==> src/rtl/burst_packer.sv <==
// Burst packer: gathers 16-bit lanes from a 32-bit word stream into BURST_LEN-lane words
// and issues one BRAM write per full burst. Supports dual-lane input, zero-pad flush,
// a burst-target done flag and a sticky overflow flag.
module burst_packer #(
  parameter int unsigned BURST_LEN = 8,
  parameter int unsigned ADDR_W    = 10
) (
  input  logic                      clk,
  input  logic                      rst,
  input  logic                      clr,
  input  logic                      dual,
  input  logic [15:0]               target_bursts,
  input  logic                      flush,
  input  logic                      in_valid,
  input  logic [31:0]               in_data,
  output logic                      in_ready,
  output logic                      ram_wr_en,
  output logic [ADDR_W-1:0]         ram_addr,
  output logic [16*BURST_LEN-1:0]   ram_data,
  output logic [15:0]               burst_count,
  output logic                      done,
  output logic                      overflow
);

  localparam int unsigned DW = 16 * BURST_LEN;
  localparam int unsigned CW = $clog2(BURST_LEN + 1);

  typedef enum logic [1:0] {StFill, StFlush, StDone} state_e;

  state_e              state_q, state_d;
  logic [DW-1:0]       lane_q, lane_d;
  logic [CW-1:0]       cnt_q, cnt_d;
  logic                wr_en_q, wr_en_d;
  logic [ADDR_W-1:0]   addr_q, addr_d;
  logic [DW-1:0]       data_q, data_d;
  logic [15:0]         bcount_q, bcount_d;
  logic                done_q, done_d;
  logic                ovf_q, ovf_d;

  // Scratch for shifting new lanes in at the MSB end; works down to BURST_LEN == 2.
  logic [DW+31:0]      cat32;
  logic [DW+15:0]      cat16;
  logic [DW-1:0]       lane_v;
  logic [CW-1:0]       cnt_v;

  assign in_ready    = (state_q == StFill);
  assign ram_wr_en   = wr_en_q;
  assign ram_addr    = addr_q;
  assign ram_data    = data_q;
  assign burst_count = bcount_q;
  assign done        = done_q;
  assign overflow    = ovf_q;

  // Next-state: lane packing, flush padding, write issue, counters and flags.
  always_comb begin
    state_d  = state_q;
    lane_d   = lane_q;
    cnt_d    = cnt_q;
    wr_en_d  = 1'b0;
    addr_d   = addr_q;
    data_d   = data_q;
    bcount_d = bcount_q;
    done_d   = done_q;
    ovf_d    = ovf_q;
    cat32    = {in_data, lane_q};
    cat16    = {in_data[15:0], lane_q};
    lane_v   = lane_q;
    cnt_v    = cnt_q;

    if (in_valid && !in_ready) begin
      ovf_d = 1'b1;
    end

    unique case (state_q)
      StFill: begin
        if (in_valid) begin
          if (dual) begin
            lane_v = cat32[DW+31:32];
            cnt_v  = cnt_q + CW'(2);
          end else begin
            lane_v = cat16[DW+15:16];
            cnt_v  = cnt_q + CW'(1);
          end
        end
        // Flush is evaluated after the same-cycle accept.
        if (cnt_v == CW'(BURST_LEN)) begin
          data_d  = lane_v;
          wr_en_d = 1'b1;
          cnt_v   = '0;
        end else if (flush && (cnt_v != '0)) begin
          state_d = StFlush;
        end
        lane_d = lane_v;
        cnt_d  = cnt_v;
      end
      StFlush: begin
        cat16  = {16'h0000, lane_q};
        lane_d = cat16[DW+15:16];
        cnt_d  = cnt_q + CW'(1);
        if (cnt_d == CW'(BURST_LEN)) begin
          data_d  = lane_d;
          wr_en_d = 1'b1;
          cnt_d   = '0;
          state_d = StFill;
        end
      end
      StDone: begin
      end
      default: state_d = StFill;
    endcase

    // Address and burst count advance in the cycle of the write pulse.
    if (wr_en_q) begin
      addr_d = addr_q + ADDR_W'(1);
      if (bcount_q != 16'hFFFF) begin
        bcount_d = bcount_q + 16'd1;
      end
      if ((target_bursts != 16'd0) && (bcount_d == target_bursts)) begin
        state_d = StDone;
        done_d  = 1'b1;
      end
    end
  end

  // State registers with synchronous reset / soft clear.
  always_ff @(posedge clk) begin
    if (rst || clr) begin
      state_q  <= StFill;
      lane_q   <= '0;
      cnt_q    <= '0;
      wr_en_q  <= 1'b0;
      addr_q   <= '0;
      data_q   <= '0;
      bcount_q <= '0;
      done_q   <= 1'b0;
      ovf_q    <= 1'b0;
    end else begin
      state_q  <= state_d;
      lane_q   <= lane_d;
      cnt_q    <= cnt_d;
      wr_en_q  <= wr_en_d;
      addr_q   <= addr_d;
      data_q   <= data_d;
      bcount_q <= bcount_d;
      done_q   <= done_d;
      ovf_q    <= ovf_d;
    end
  end

endmodule

==> config.mk <==
export PLATFORM = ihp-sg13g2
export DESIGN_NAME = burst_packer
export DESIGN_NICKNAME = d
export VERILOG_FILES = /design/src/rtl/burst_packer.sv
export SDC_FILE = /design/constraint.sdc
export NUM_CORES = 1
export LEC_CHECK = 0
export BUFFER_PORTS_ARGS = -buffer_cell sg13g2_buf_2
export CORE_AREA = 18 18 244 292
export DETAILED_ROUTE_END_ITERATION = 12
export DIE_AREA = 0 0 262 310
export PLACE_DENSITY = 0.82
export SYNTH_ARGS = -nofsm -noshare
export SYNTH_HDL_FRONTEND = slang
export SYNTH_SLANG_ARGS = --single-unit
export TNS_END_PERCENT = 30
==> constraint.sdc <==
create_clock -name clk -period 1.5 [get_ports clk]
set_input_delay 0.075 -clock clk [delete_from_list [all_inputs] [get_ports clk]]
set_output_delay 0.075 -clock clk [all_outputs]
set_load 0.03 [all_outputs]
# Yosys cells after proc, flatten, opt, wreduce, memory -nomap -nowiden
# Cells that the tools add are included.
# totals
regBits	291
latch_bits	0
ram_bits	0
mem_bits_ro	0
input_bits	54
output_inout_bits	158
elab_cells	55
memories	0
# classes
n_addsub	4
n_mul	0
div_mod_pow	0
magnitude_cmp	0
n_eq_ne	8
shifts	0
mux	23
bitwise_logic	0
reduce_logical	11
# op_table
op	n
$mux W128	4
$pmux W128 S2	2
$mux W16	2
$mux W4	5
$add A16 B1 Y16 const B	1
$eq A16 B16 Y1	1
$ne A16 B16 Y1 const B	1
$reduce_bool A16 Y1	1
$add A10 B1 Y10 const B	1
$mux W2	5
$eq A4 B4 Y1 const B	2
$pmux W4 S2	1
$pmux W2 S3	1
$add A4 B1 Y4 const B	1
$add A4 B2 Y4 const B	1
$reduce_bool A4 Y1	1
$logic_and A1 B1 Y1	3
$reduce_and A3 Y1	1
$eq A2 B1 Y1 const B	1
$eq A2 B2 Y1 const B	1
$logic_not A2 Y1	1
$mux W1	2
$ne A2 B1 Y1 const B	1
$ne A2 B2 Y1 const B	1
other kinds (5)	5

# Longest topological paths before layout
# Gate-level depths: netlist of run 1.
# depth
word_depth	11
depth_mapped	10
ltp_nobuf	7

# Worst setup path before layout of run 1
# Ideal clock, no wire load.
# synth_path
path_type	register to register
start	reg bcount_q[6], in the netlist burst_count[6]
end	reg done_q, in the netlist done
setup_ns	0.129
t_arrival_ns	1.448
t_required_ns	1.371
setup_slack_ns	-0.077
stages_incl_launch_ff	10
path_buffers	2
synth_period_minus_slack_ns	1.577
cell_sequence	dfrbpq_1 > buf_8 > nand4_1 > buf_2 > or4_1 > a221oi_1 > nor2_1 > a221oi_1 > nand4_1 > o21ai_1
# synth_via
elab_chain_cells	6
elab_cells_between_ends	7
cone_classes	1 x add/sub; 2 x eq/ne; 2 x mux; 2 x reduce/logical
# synth_rtl
element	line	rtl
start: declaration	36	logic [15:0] bcount_q, bcount_d;
start signal: assignment	144	bcount_q <= bcount_d;
$add A16 B1 Y16 or $ne A16 B16 Y1 (tied branches)	116, 115	
$mux W16 *	115	if (bcount_q != 16'hFFFF) begin
$mux W16 *	113	if (wr_en_q) begin
$eq A16 B16 Y1 *	118	if ((target_bursts != 16'd0) && (bcount_d == target_bursts)) begin
$logic_and A1 B1 Y1 *	118	
$reduce_and A2 Y1 (no line) *	n/a	
end signal: assignment	145	done_q <= done_d;
end: declaration	37	logic done_q, done_d;
# Every way passes the cells marked *; elsewhere a longest branch is shown, timed or not. The select of a mux whose other input is x is not followed.
# A chain may end at the register's enable or synchronous reset.

# Worst setup path after layout of run 1
# layout_path
start	reg bcount_q[1], in the netlist burst_count[1]
end	reg done_q, in the netlist done
# Same word-level chain as after synthesis.

==> results.sh, run 1 <==
export IMPL_status="complete, but fails checks"
export IMPL_violations="setup timing"
export IMPL_rows=72
export IMPL_drc=0
export IMPL_grt_setup_unrepaired="true"
export IMPL_final_setup_worst_slack_ps=-105
export IMPL_yosys_area_top_type="dfrbpq_1"
export IMPL_setup_viol=3
export IMPL_dp_slack_ps=-134
export IMPL_drive_gt1_share_pct=14.1
export IMPL_clkSlewWorstSetupHoldPaths_ps=30
export IMPL_utilization_pct=58.6
export IMPL_clock_root_buffer="buf_8"
export IMPL_cts_tree="done"
export IMPL_ys_types=32
export IMPL_p_leak_nw=1770
export IMPL_grt_pass1_wl_um=108000
export IMPL_register_area_um2=14300
export IMPL_skew_ps=16.4
export IMPL_synthTopCellsByArea="dfrbpq_1 50%, nand2_1 9.5%, o21ai_1 8.3%"
export IMPL_final_common_cell="nand2_1"
export IMPL_worst_setup_path_end_kind="register"
export IMPL_grt_util_all_layers_pct=11.2
export IMPL_multi_input_area_um2=12700
export IMPL_first_iter_violations=1433
export IMPL_die_h_um=310
export IMPL_ff2ff_path_depth=9
export IMPL_vias=16200
export IMPL_power_total_mw=18.2
export IMPL_tightest_slew_ps=304
export IMPL_yosysWarnings=1
export IMPL_dp_cells=2546
export IMPL_initial_utilization_pct=46.4
export IMPL_cts_made_buffers=46
export IMPL_syn_area_um2=28500
export IMPL_power_switching_mw=2.94
export IMPL_p_per_area_nw_per_um2=506
export IMPL_critPathMaxFanout=6
export IMPL_slew_headroom_pct=87.9
export IMPL_critical_path_class="reg -> reg"
export IMPL_pwr_share_clk_pct=36.9
export IMPL_synthToLayoutAreaGrowth_pct=26.3
export IMPL_synth_avg_cell_area_um2=14.8
export IMPL_die_w_um=262
export IMPL_fanout_violations=0
export IMPL_worstPathArrival_ps=1790
export IMPL_tap_cells=0
export IMPL_hold_depth=4
export IMPL_switching_share_pct=16.1
export IMPL_stdcell_count=2615
export IMPL_peakVddDrop_mv=16.5
export IMPL_viasPerCell=6.21
export IMPL_mostFrequentLayoutCells="370 x nand2_1, 291 x tiehi, 278 x dfrbpq_1, 261 x o21ai_1, 259 x buf_2"
export IMPL_detail_route_antenna_nets=0
export IMPL_place_congestion=0.573
export IMPL_fill_cells=3321
export IMPL_crit_slowest_cell="dfrbpq_2"
export IMPL_start_kind="register"
export IMPL_overflow=0
export IMPL_synth_seq_cells=291
export IMPL_ys_seq_area_share_pct=50.1
export IMPL_coreArea_um2=61400
export IMPL_clk_latency_ps=320
export IMPL_cts_sink_count=291
export IMPL_maxCapViolations=0
export IMPL_cp_slowest_stage_delay_ps=200
export IMPL_grt_pass1_vias=15200
export IMPL_hp_class="in -> reg"
export IMPL_ys_flop_type="dfrbpq_1"
export IMPL_numPortBuffers=211
export IMPL_final_hold_viol_count=0
export IMPL_seq_power_share_pct=58.4
export IMPL_cts_max_path_buffers=3
export IMPL_first_pass_iters=5
export IMPL_max_freq_ghz=0.623
export IMPL_routedWlPerCell_um=27.4
export IMPL_hpwl_um=57400
export IMPL_dieArea_um2=81200
export IMPL_p_int_mw=15.2
export IMPL_grt_max_degree=9
export IMPL_fin_crit_sh_pct=107
export IMPL_period_needed_ps=1600
export IMPL_drv_slew=0
export IMPL_num_nets_final=2667
export IMPL_comb_power_share_pct=4.7
export IMPL_cp_cell_sequence="nand4_1, buf_4, buf_8, nor4_2, a21o_1, a221oi_1, a221oi_1, nand4_1, o21ai_1"
export IMPL_yosysTopAreaCellShare_pct=50.1
export IMPL_htree_levels=3
export IMPL_crit_required_ps=1690
export IMPL_io_pins=212
export IMPL_antenna_found_initial=0
export IMPL_wirelength_um=71700
export IMPL_diodes=0
export IMPL_syn_inst=1922
## layer usage
layer / track usage, % / vias up / wire length (um)
Metal1: - / 7887 / -
Metal2: 29.3 / 7362 / 35700
Metal3: 16.2 / 969 / 29500
Metal4: 0.861 / 17 / 6450
Metal5: 0 / - / 72
## repair_timing
action | CTS | global route
setup buffers | 8 | 10
pin swaps | 18 | 13
hold buffers | 1 | 0
gates resized for setup | 10 | 18
hold endpoints to repair | 1 | 0
setup endpoints to repair | 40 | 168
## registers in the layout (all words and copies together) (netlist names)
signal	flops
done	1
state_q	2
cnt_q	4
ram_data	128
overflow	1
ram_addr	10
burst_count	16
ram_wr_en	1
lane_q	128
## worst max-delay path, delay by kind of cell, from the launching register on
kind	cells	cell delay, ps
buf+inv	2	230
flops	1	200
compound gates	4	490
simple gates	3	540
## metrics by stage
stage	instance area, um2	setup TNS, ps	hold slack [ps]
3_5_place_dp	33600	-1250	282
6_report	36000	-277	37.1
5_1_grt	36000	-838	21.1
3_3_place_gp	33600	-45.6	271
2_1_floorplan	30600	0	192
4_1_cts	35800	-51.5	17.5
## worst paths after layout
path | start | to | slack (ps)
setup / recovery | burst_count[1] | done | -100
hold / removal | clr | state_q[1] | 40
setup reg to reg | burst_count[1] | done | -100
hold reg to reg | ram_data[39] | ram_data[39] | 290
## area by class of cell
cell class                      count  share of cell area [%]
Sequential cell                   291                    39.7
Multi-Input combinational cell   1431                    35.2
Timing Repair Buffer              539                    13.3
Tie cell                          291                    5.87
Clock buffer                       50                    5.76
Inverter                           13                   0.202
## power by group through the flow
stage / registers [mW] / logic (mW) / clock network [mW]
5_1_grt: 10.6 / 0.927 / 7.04
2_1_floorplan: 10.7 / 0.478 / 0
4_1_cts: 10.6 / 0.807 / 6.76
3_5_place_dp: 10.7 / 0.798 / 0
3_3_place_gp: 10.7 / 0.781 / 0
6_report: 10.6 / 0.847 / 6.71
## synthesized netlist by cell type, types with 4 or more instances
cell type / number
nand2_1: 371
dfrbpq_1: 291
o21ai_1: 261
nor2_1: 188
a21oi_1: 170
buf_1: 149
nand2b_1: 135
a22oi_1: 113
nor3_1: 52
nand3_1: 32
buf_2: 25
nand4_1: 15
xnor2_1: 15
inv_1: 13
xor2_1: 11
a221oi_1: 10
and2_1: 10
and4_1: 8
buf_8: 7
nor2b_1: 7
nor4_1: 7
buf_4: 5
a21o_1: 4
mux2_1: 4
nor4_2: 4
## kinds of logic after synthesis
| logic type | share of synthesized area, % |
|---|---|
| and+or+nand+nor | 23.9 |
| AOI/OAI and AO/OA | 18.7 |
| DFF | 50.1 |
| buffers and inverters | 5.68 |
| xor gates and xnor gates | 1.33 |
| muxes | 0.255 |
| other | 0.0255 |
No activity file was read; power rests on OpenSTA's default activity.
==> run 2, diff against run 1 <==
--- a/config.mk
+++ b/config.mk
@@ -7,6 +7,7 @@
 export LEC_CHECK = 0
 export BUFFER_PORTS_ARGS = -buffer_cell sg13g2_buf_2
 export CORE_AREA = 18 18 244 292
+export CTS_BUF_LIST = sg13g2_buf_16
 export DETAILED_ROUTE_END_ITERATION = 12
 export DIE_AREA = 0 0 262 310
 export PLACE_DENSITY = 0.82
==> results.sh, run 2 (synthesis results as in run 1) <==
export IMPL_status="complete, but fails checks"
export IMPL_hpwl_um=57400
export IMPL_worstPathArrival_ps=1750
export IMPL_tap_cells=0
export IMPL_fanout_violations=0
export IMPL_mostFrequentLayoutCells="370 x nand2_1, 291 x tiehi, 278 x dfrbpq_1, 262 x buf_2, 261 x o21ai_1"
export IMPL_grt_setup_unrepaired="true"
export IMPL_p_per_area_nw_per_um2=518
export IMPL_hp_class="in -> reg"
export IMPL_overflow=0
export IMPL_cp_slowest_stage_delay_ps=210
export IMPL_slew_headroom_pct=87.6
export IMPL_seq_power_share_pct=56.8
export IMPL_grt_pass1_vias=15200
export IMPL_diodes=0
export IMPL_cts_made_buffers=46
export IMPL_clk_latency_ps=270
export IMPL_grt_pass1_wl_um=108000
export IMPL_clock_root_buffer="buf_16"
export IMPL_grt_max_degree=9
export IMPL_htree_levels=3
export IMPL_worst_setup_path_end_kind="register"
export IMPL_antenna_found_initial=0
export IMPL_comb_power_share_pct=4.5
export IMPL_rows=72
export IMPL_violations="setup timing"
export IMPL_power_switching_mw=3.01
export IMPL_grt_util_all_layers_pct=11.3
export IMPL_crit_slowest_cell="nand4_1"
export IMPL_die_w_um=262
export IMPL_pwr_share_clk_pct=38.7
export IMPL_die_h_um=310
export IMPL_viasPerCell=6.22
export IMPL_drc=0
export IMPL_critPathMaxFanout=6
export IMPL_cts_sink_count=291
export IMPL_io_pins=212
export IMPL_fin_crit_sh_pct=108
export IMPL_max_freq_ghz=0.619
export IMPL_setup_viol=3
export IMPL_numPortBuffers=211
export IMPL_wirelength_um=71900
export IMPL_p_int_mw=15.7
export IMPL_peakVddDrop_mv=17.7
export IMPL_crit_family="simple AND/OR/NAND/NOR gates"
export IMPL_clkSlewWorstSetupHoldPaths_ps=20
export IMPL_cts_max_path_buffers=3
export IMPL_vias=16200
export IMPL_detail_route_antenna_nets=0
export IMPL_cp_cell_sequence="nand4_1, buf_4, buf_8, nor4_2, a21o_1, a221oi_1, a221oi_1, nand4_1, o21ai_1"
export IMPL_utilization_pct=58.8
export IMPL_place_area_um2=33600
export IMPL_fin_area_um2=36100
export IMPL_critical_path_class="reg -> reg"
export IMPL_period_needed_ps=1620
export IMPL_drive_gt1_share_pct=14.2
export IMPL_maxCapViolations=0
export IMPL_routedWlPerCell_um=27.5
export IMPL_first_pass_iters=5
export IMPL_final_hold_viol_count=0
export IMPL_path_buf_inv=2
export IMPL_drv_slew=0
export IMPL_initial_utilization_pct=46.4
export IMPL_cts_tree="done"
export IMPL_crit_required_ps=1640
export IMPL_synthToLayoutAreaGrowth_pct=26.8
export IMPL_final_common_cell="nand2_1"
export IMPL_num_nets_final=2663
export IMPL_tightest_slew_ps=310
export IMPL_setup_tns_ps=-306
export IMPL_dieArea_um2=81200
export IMPL_power_total_mw=18.7
export IMPL_dp_slack_ps=-134
export IMPL_final_setup_worst_slack_ps=-117
export IMPL_p_leak_nw=1770
export IMPL_place_congestion=0.573
export IMPL_start_kind="register"
export IMPL_first_iter_violations=1366
export IMPL_skew_ps=8.79
export IMPL_coreArea_um2=61400
export IMPL_switching_share_pct=16.1
==> run 2: changes by cell type in the layout (fill, tap and decap cells not counted), sizes merged <==
cell and delta:
buf -4
==> run 2: final timing paths <==
| check | start | endpoint | slack [ps] | cells after the start |
|---|---|---|---|---|
| setup reg to reg | burst_count[5] | done | -120 | 9 |
| setup / recovery | burst_count[5] | done | -120 | 9 |
| hold / removal | in_valid | overflow | 80 | 3 |
| hold reg to reg | ram_data[39] | ram_data[39] | 290 | 2 |
==> run 2: final cells by class <==
class | instances | area, um2
inverter | 13 | 72.6
clock buffer | 50 | 2270
multi-input combinational | 1431 | 12700
tie | 291 | 2110
sequential | 291 | 14300
fill | 3297 | 25300
timing repair buffer | 535 | 4730
==> run 2: per-layer routing <==
| layer | GRT usage (%) | wire length, um |
|---|---|---|
| Metal2 | 29.5 | 36400 |
| Metal4 | 1.00 | 5710 |
| Metal3 | 16.2 | 29700 |
| Metal5 | 0 | 123 |
==> run 2: timing repair <==
item                                   4_1_cts  5_1_grt
gates resized for setup                     11       20
cloned                                       0        0
pin swaps                                   17       11
hold buffers                                 1        0
endpoints found under the hold margin        1        0
setup buffers                                8        7
setup endpoints to repair                   48      180
==> run 2: worst register-to-register path: cells and delay by family (launching register included) <==
family                 cells  stage delay, ps
and+or+nand+nor            3             550
AOI/OAI and AO/OA          4             500
buffers and inverters      2             250
DFF                        1             190
==> run 2: stage by stage <==
stage	cells	hold WS [ps]
2_1_floorplan	2212	192
3_3_place_gp	2545	271
3_5_place_dp	2546	282
4_1_cts	2605	40.2
5_1_grt	2611	70.9
6_report	2611	79.2
==> run 2: power by group through the flow <==
stage               Sequential [mW]  Clock [mW]  Combinational [mW]
finish                         10.6        7.24               0.846
global route                   10.6        7.56               0.926
CTS                            10.6        7.27               0.809
detailed placement             10.7           0               0.798
global placement               10.7           0               0.781
floorplan                      10.7           0               0.478
==> run 3, diff against run 2 <==
--- a/config.mk
+++ b/config.mk
@@ -10,7 +10,8 @@
 export CTS_BUF_LIST = sg13g2_buf_16
 export DETAILED_ROUTE_END_ITERATION = 12
 export DIE_AREA = 0 0 262 310
-export PLACE_DENSITY = 0.82
+export GPL_TIMING_DRIVEN = 0
+export PLACE_DENSITY = 0.8
 export SYNTH_ARGS = -nofsm -noshare
 export SYNTH_HDL_FRONTEND = slang
 export SYNTH_SLANG_ARGS = --single-unit
==> constraint.sdc (replaced) <==
create_clock -name clk -period 1.6 [get_ports clk]
set_input_delay 0.08 -clock clk [delete_from_list [all_inputs] [get_ports clk]]
set_output_delay 0.08 -clock clk [all_outputs]
set_load 0.03 [all_outputs]
==> results.sh, run 3 (synthesis results as in run 1) <==
export IMPL_detail_route_antenna_nets=0
export IMPL_worstPathArrival_ps=1960
export IMPL_cts_max_path_buffers=3
export IMPL_dp_slack_ps=-738
export IMPL_period_needed_ps=1820
export IMPL_viasPerCell=6.26
export IMPL_min_delay_start="clr"
export IMPL_hpwl_um=64200
export IMPL_grt_use_metal4_pct=2.54
export IMPL_crit_required_ps=1740
export IMPL_cts_sink_count=291
export IMPL_fin_area_um2=36700
export IMPL_hp_class="in -> reg"
export IMPL_vias=16700
export IMPL_grt_pass1_vias=16000
export IMPL_place_area_um2=33700
export IMPL_critPathMaxFanout=8
export IMPL_worst_setup_path_end_kind="register"
export IMPL_clkSlewWorstSetupHoldPaths_ps=30
export IMPL_status="complete, but fails checks"
export IMPL_place_congestion=0.555
export IMPL_dieArea_um2=81200
export IMPL_hold_end="done"
export IMPL_coreArea_um2=61400
export IMPL_diodes=0
export IMPL_rr_startpoint="burst_count[11]"
export IMPL_htree_levels=3
export IMPL_final_setup_worst_slack_ps=-225
export IMPL_rows=72
export IMPL_first_iter_violations=1570
export IMPL_p_leak_nw=1750
export IMPL_final_hold_viol_count=0
export IMPL_grt_max_degree=9
export IMPL_critical_path_class="reg -> reg"
export IMPL_max_freq_ghz=0.548
export IMPL_numPortBuffers=209
export IMPL_ff2ff_path_depth=11
export IMPL_tightest_slew_ps=323
export IMPL_synthToLayoutAreaGrowth_pct=28.8
export IMPL_reg2reg_slack_ps=-220
export IMPL_maxCapViolations=0
export IMPL_clock_root_buffer="buf_16"
export IMPL_clk_latency_ps=270
export IMPL_die_w_um=262
export IMPL_holdWs_ps=142
export IMPL_dp_cells=2584
export IMPL_fin_crit_sh_pct=114
export IMPL_setup_tns_ps=-829
export IMPL_fanout_violations=0
export IMPL_cts_tree="done"
export IMPL_tap_cells=0
export IMPL_initial_utilization_pct=46.4
export IMPL_utilization_pct=59.7
export IMPL_skew_ps=6.10
export IMPL_stdcell_count=2669
export IMPL_num_nets_final=2721
export IMPL_overflow=0
export IMPL_slew_headroom_pct=87.1
export IMPL_fill_cells=3237
export IMPL_hold_depth=5
export IMPL_grt_util_metal3_pct=18.5
export IMPL_grt_setup_unrepaired="true"
export IMPL_drv_slew=0
export IMPL_final_common_cell="nand2_1"
export IMPL_wirelength_um=80200
export IMPL_use_metal2_pct=30.6
export IMPL_first_pass_iters=5
export IMPL_drive_gt1_share_pct=14.6
export IMPL_violations="setup timing"
export IMPL_grt_util_all_layers_pct=12.6
export IMPL_die_h_um=310
export IMPL_drc=0
export IMPL_busiest_layer="Metal2"
export IMPL_power_total_mw=17.6
export IMPL_start_kind="register"
export IMPL_cts_made_buffers=46
export IMPL_setup_viol=12
export IMPL_io_pins=212
export IMPL_mostFrequentLayoutCells="371 x nand2_1, 291 x tiehi, 282 x buf_1, 280 x dfrbpq_1, 272 x buf_2"
export IMPL_grt_pass1_wl_um=118000
export IMPL_p_per_area_nw_per_um2=480
export IMPL_r2r_end="state_q[0]"
export IMPL_peakVddDrop_mv=21.8
export IMPL_routedWlPerCell_um=30.0
export IMPL_antenna_found_initial=0
==> run 3: routing by layer <==
layer   part of all wire [%]  vias to the layer above  wire [um]
Metal3                    42                     1125      33400
Metal1                     -                     7987          -
Metal4                    12                       30       9730
Metal2                    46                     7573      37000
Metal5                  0.10                        -         82
==> run 3: how the worst max path moves through the flow <==
stage                               start      endpoint  slack [ps]  depth (start not counted)
after global routing      burst_count[11]    state_q[1]        -320                         10
after global placement     burst_count[1]          done        -190                          9
after CTS                  burst_count[5]    state_q[1]        -110                         11
after detailed placement             dual  ram_data[94]        -740                         14
final                     burst_count[11]    state_q[0]        -220                         11
after floorplan            burst_count[6]          done          20                          9
==> run 3: layout make-up <==
type,instances,area [um2],area share (%)
Clock buffer,50,2270,6.18
Timing Repair Buffer,417,3800,10.4
Inverter,13,72.6,0.198
Buffer,176,1480,4.02
Tie cell,291,2110,5.76
Sequential cell,291,14300,38.9
Multi-Input combinational cell,1431,12700,34.6
==> run 3: timing repair <==
item,in CTS,in global routing
gates resized for setup,99,47
pin swaps,25,24
endpoints found under the setup margin,234,215
hold buffers,1,0
hold endpoints to repair,1,0
setup buffers,26,20
==> run 3: report_power, final <==
group | switching (mW) | internal, mW
registers | 0.0442 | 9.92
clock network | 2.25 | 4.54
logic | 0.583 | 0.260
==> run 3: worst max-delay path: stages, from the launching register on <==
cell and delay, ps:
dfrbpq_1 200, buf_2 100, buf_2 120, nand3_1 90, buf_2 130, or4_1 180
a221oi_1 210, nor2_1 80, a221oi_1 250, buf_1 130, and4_1 140, a221oi_1 70
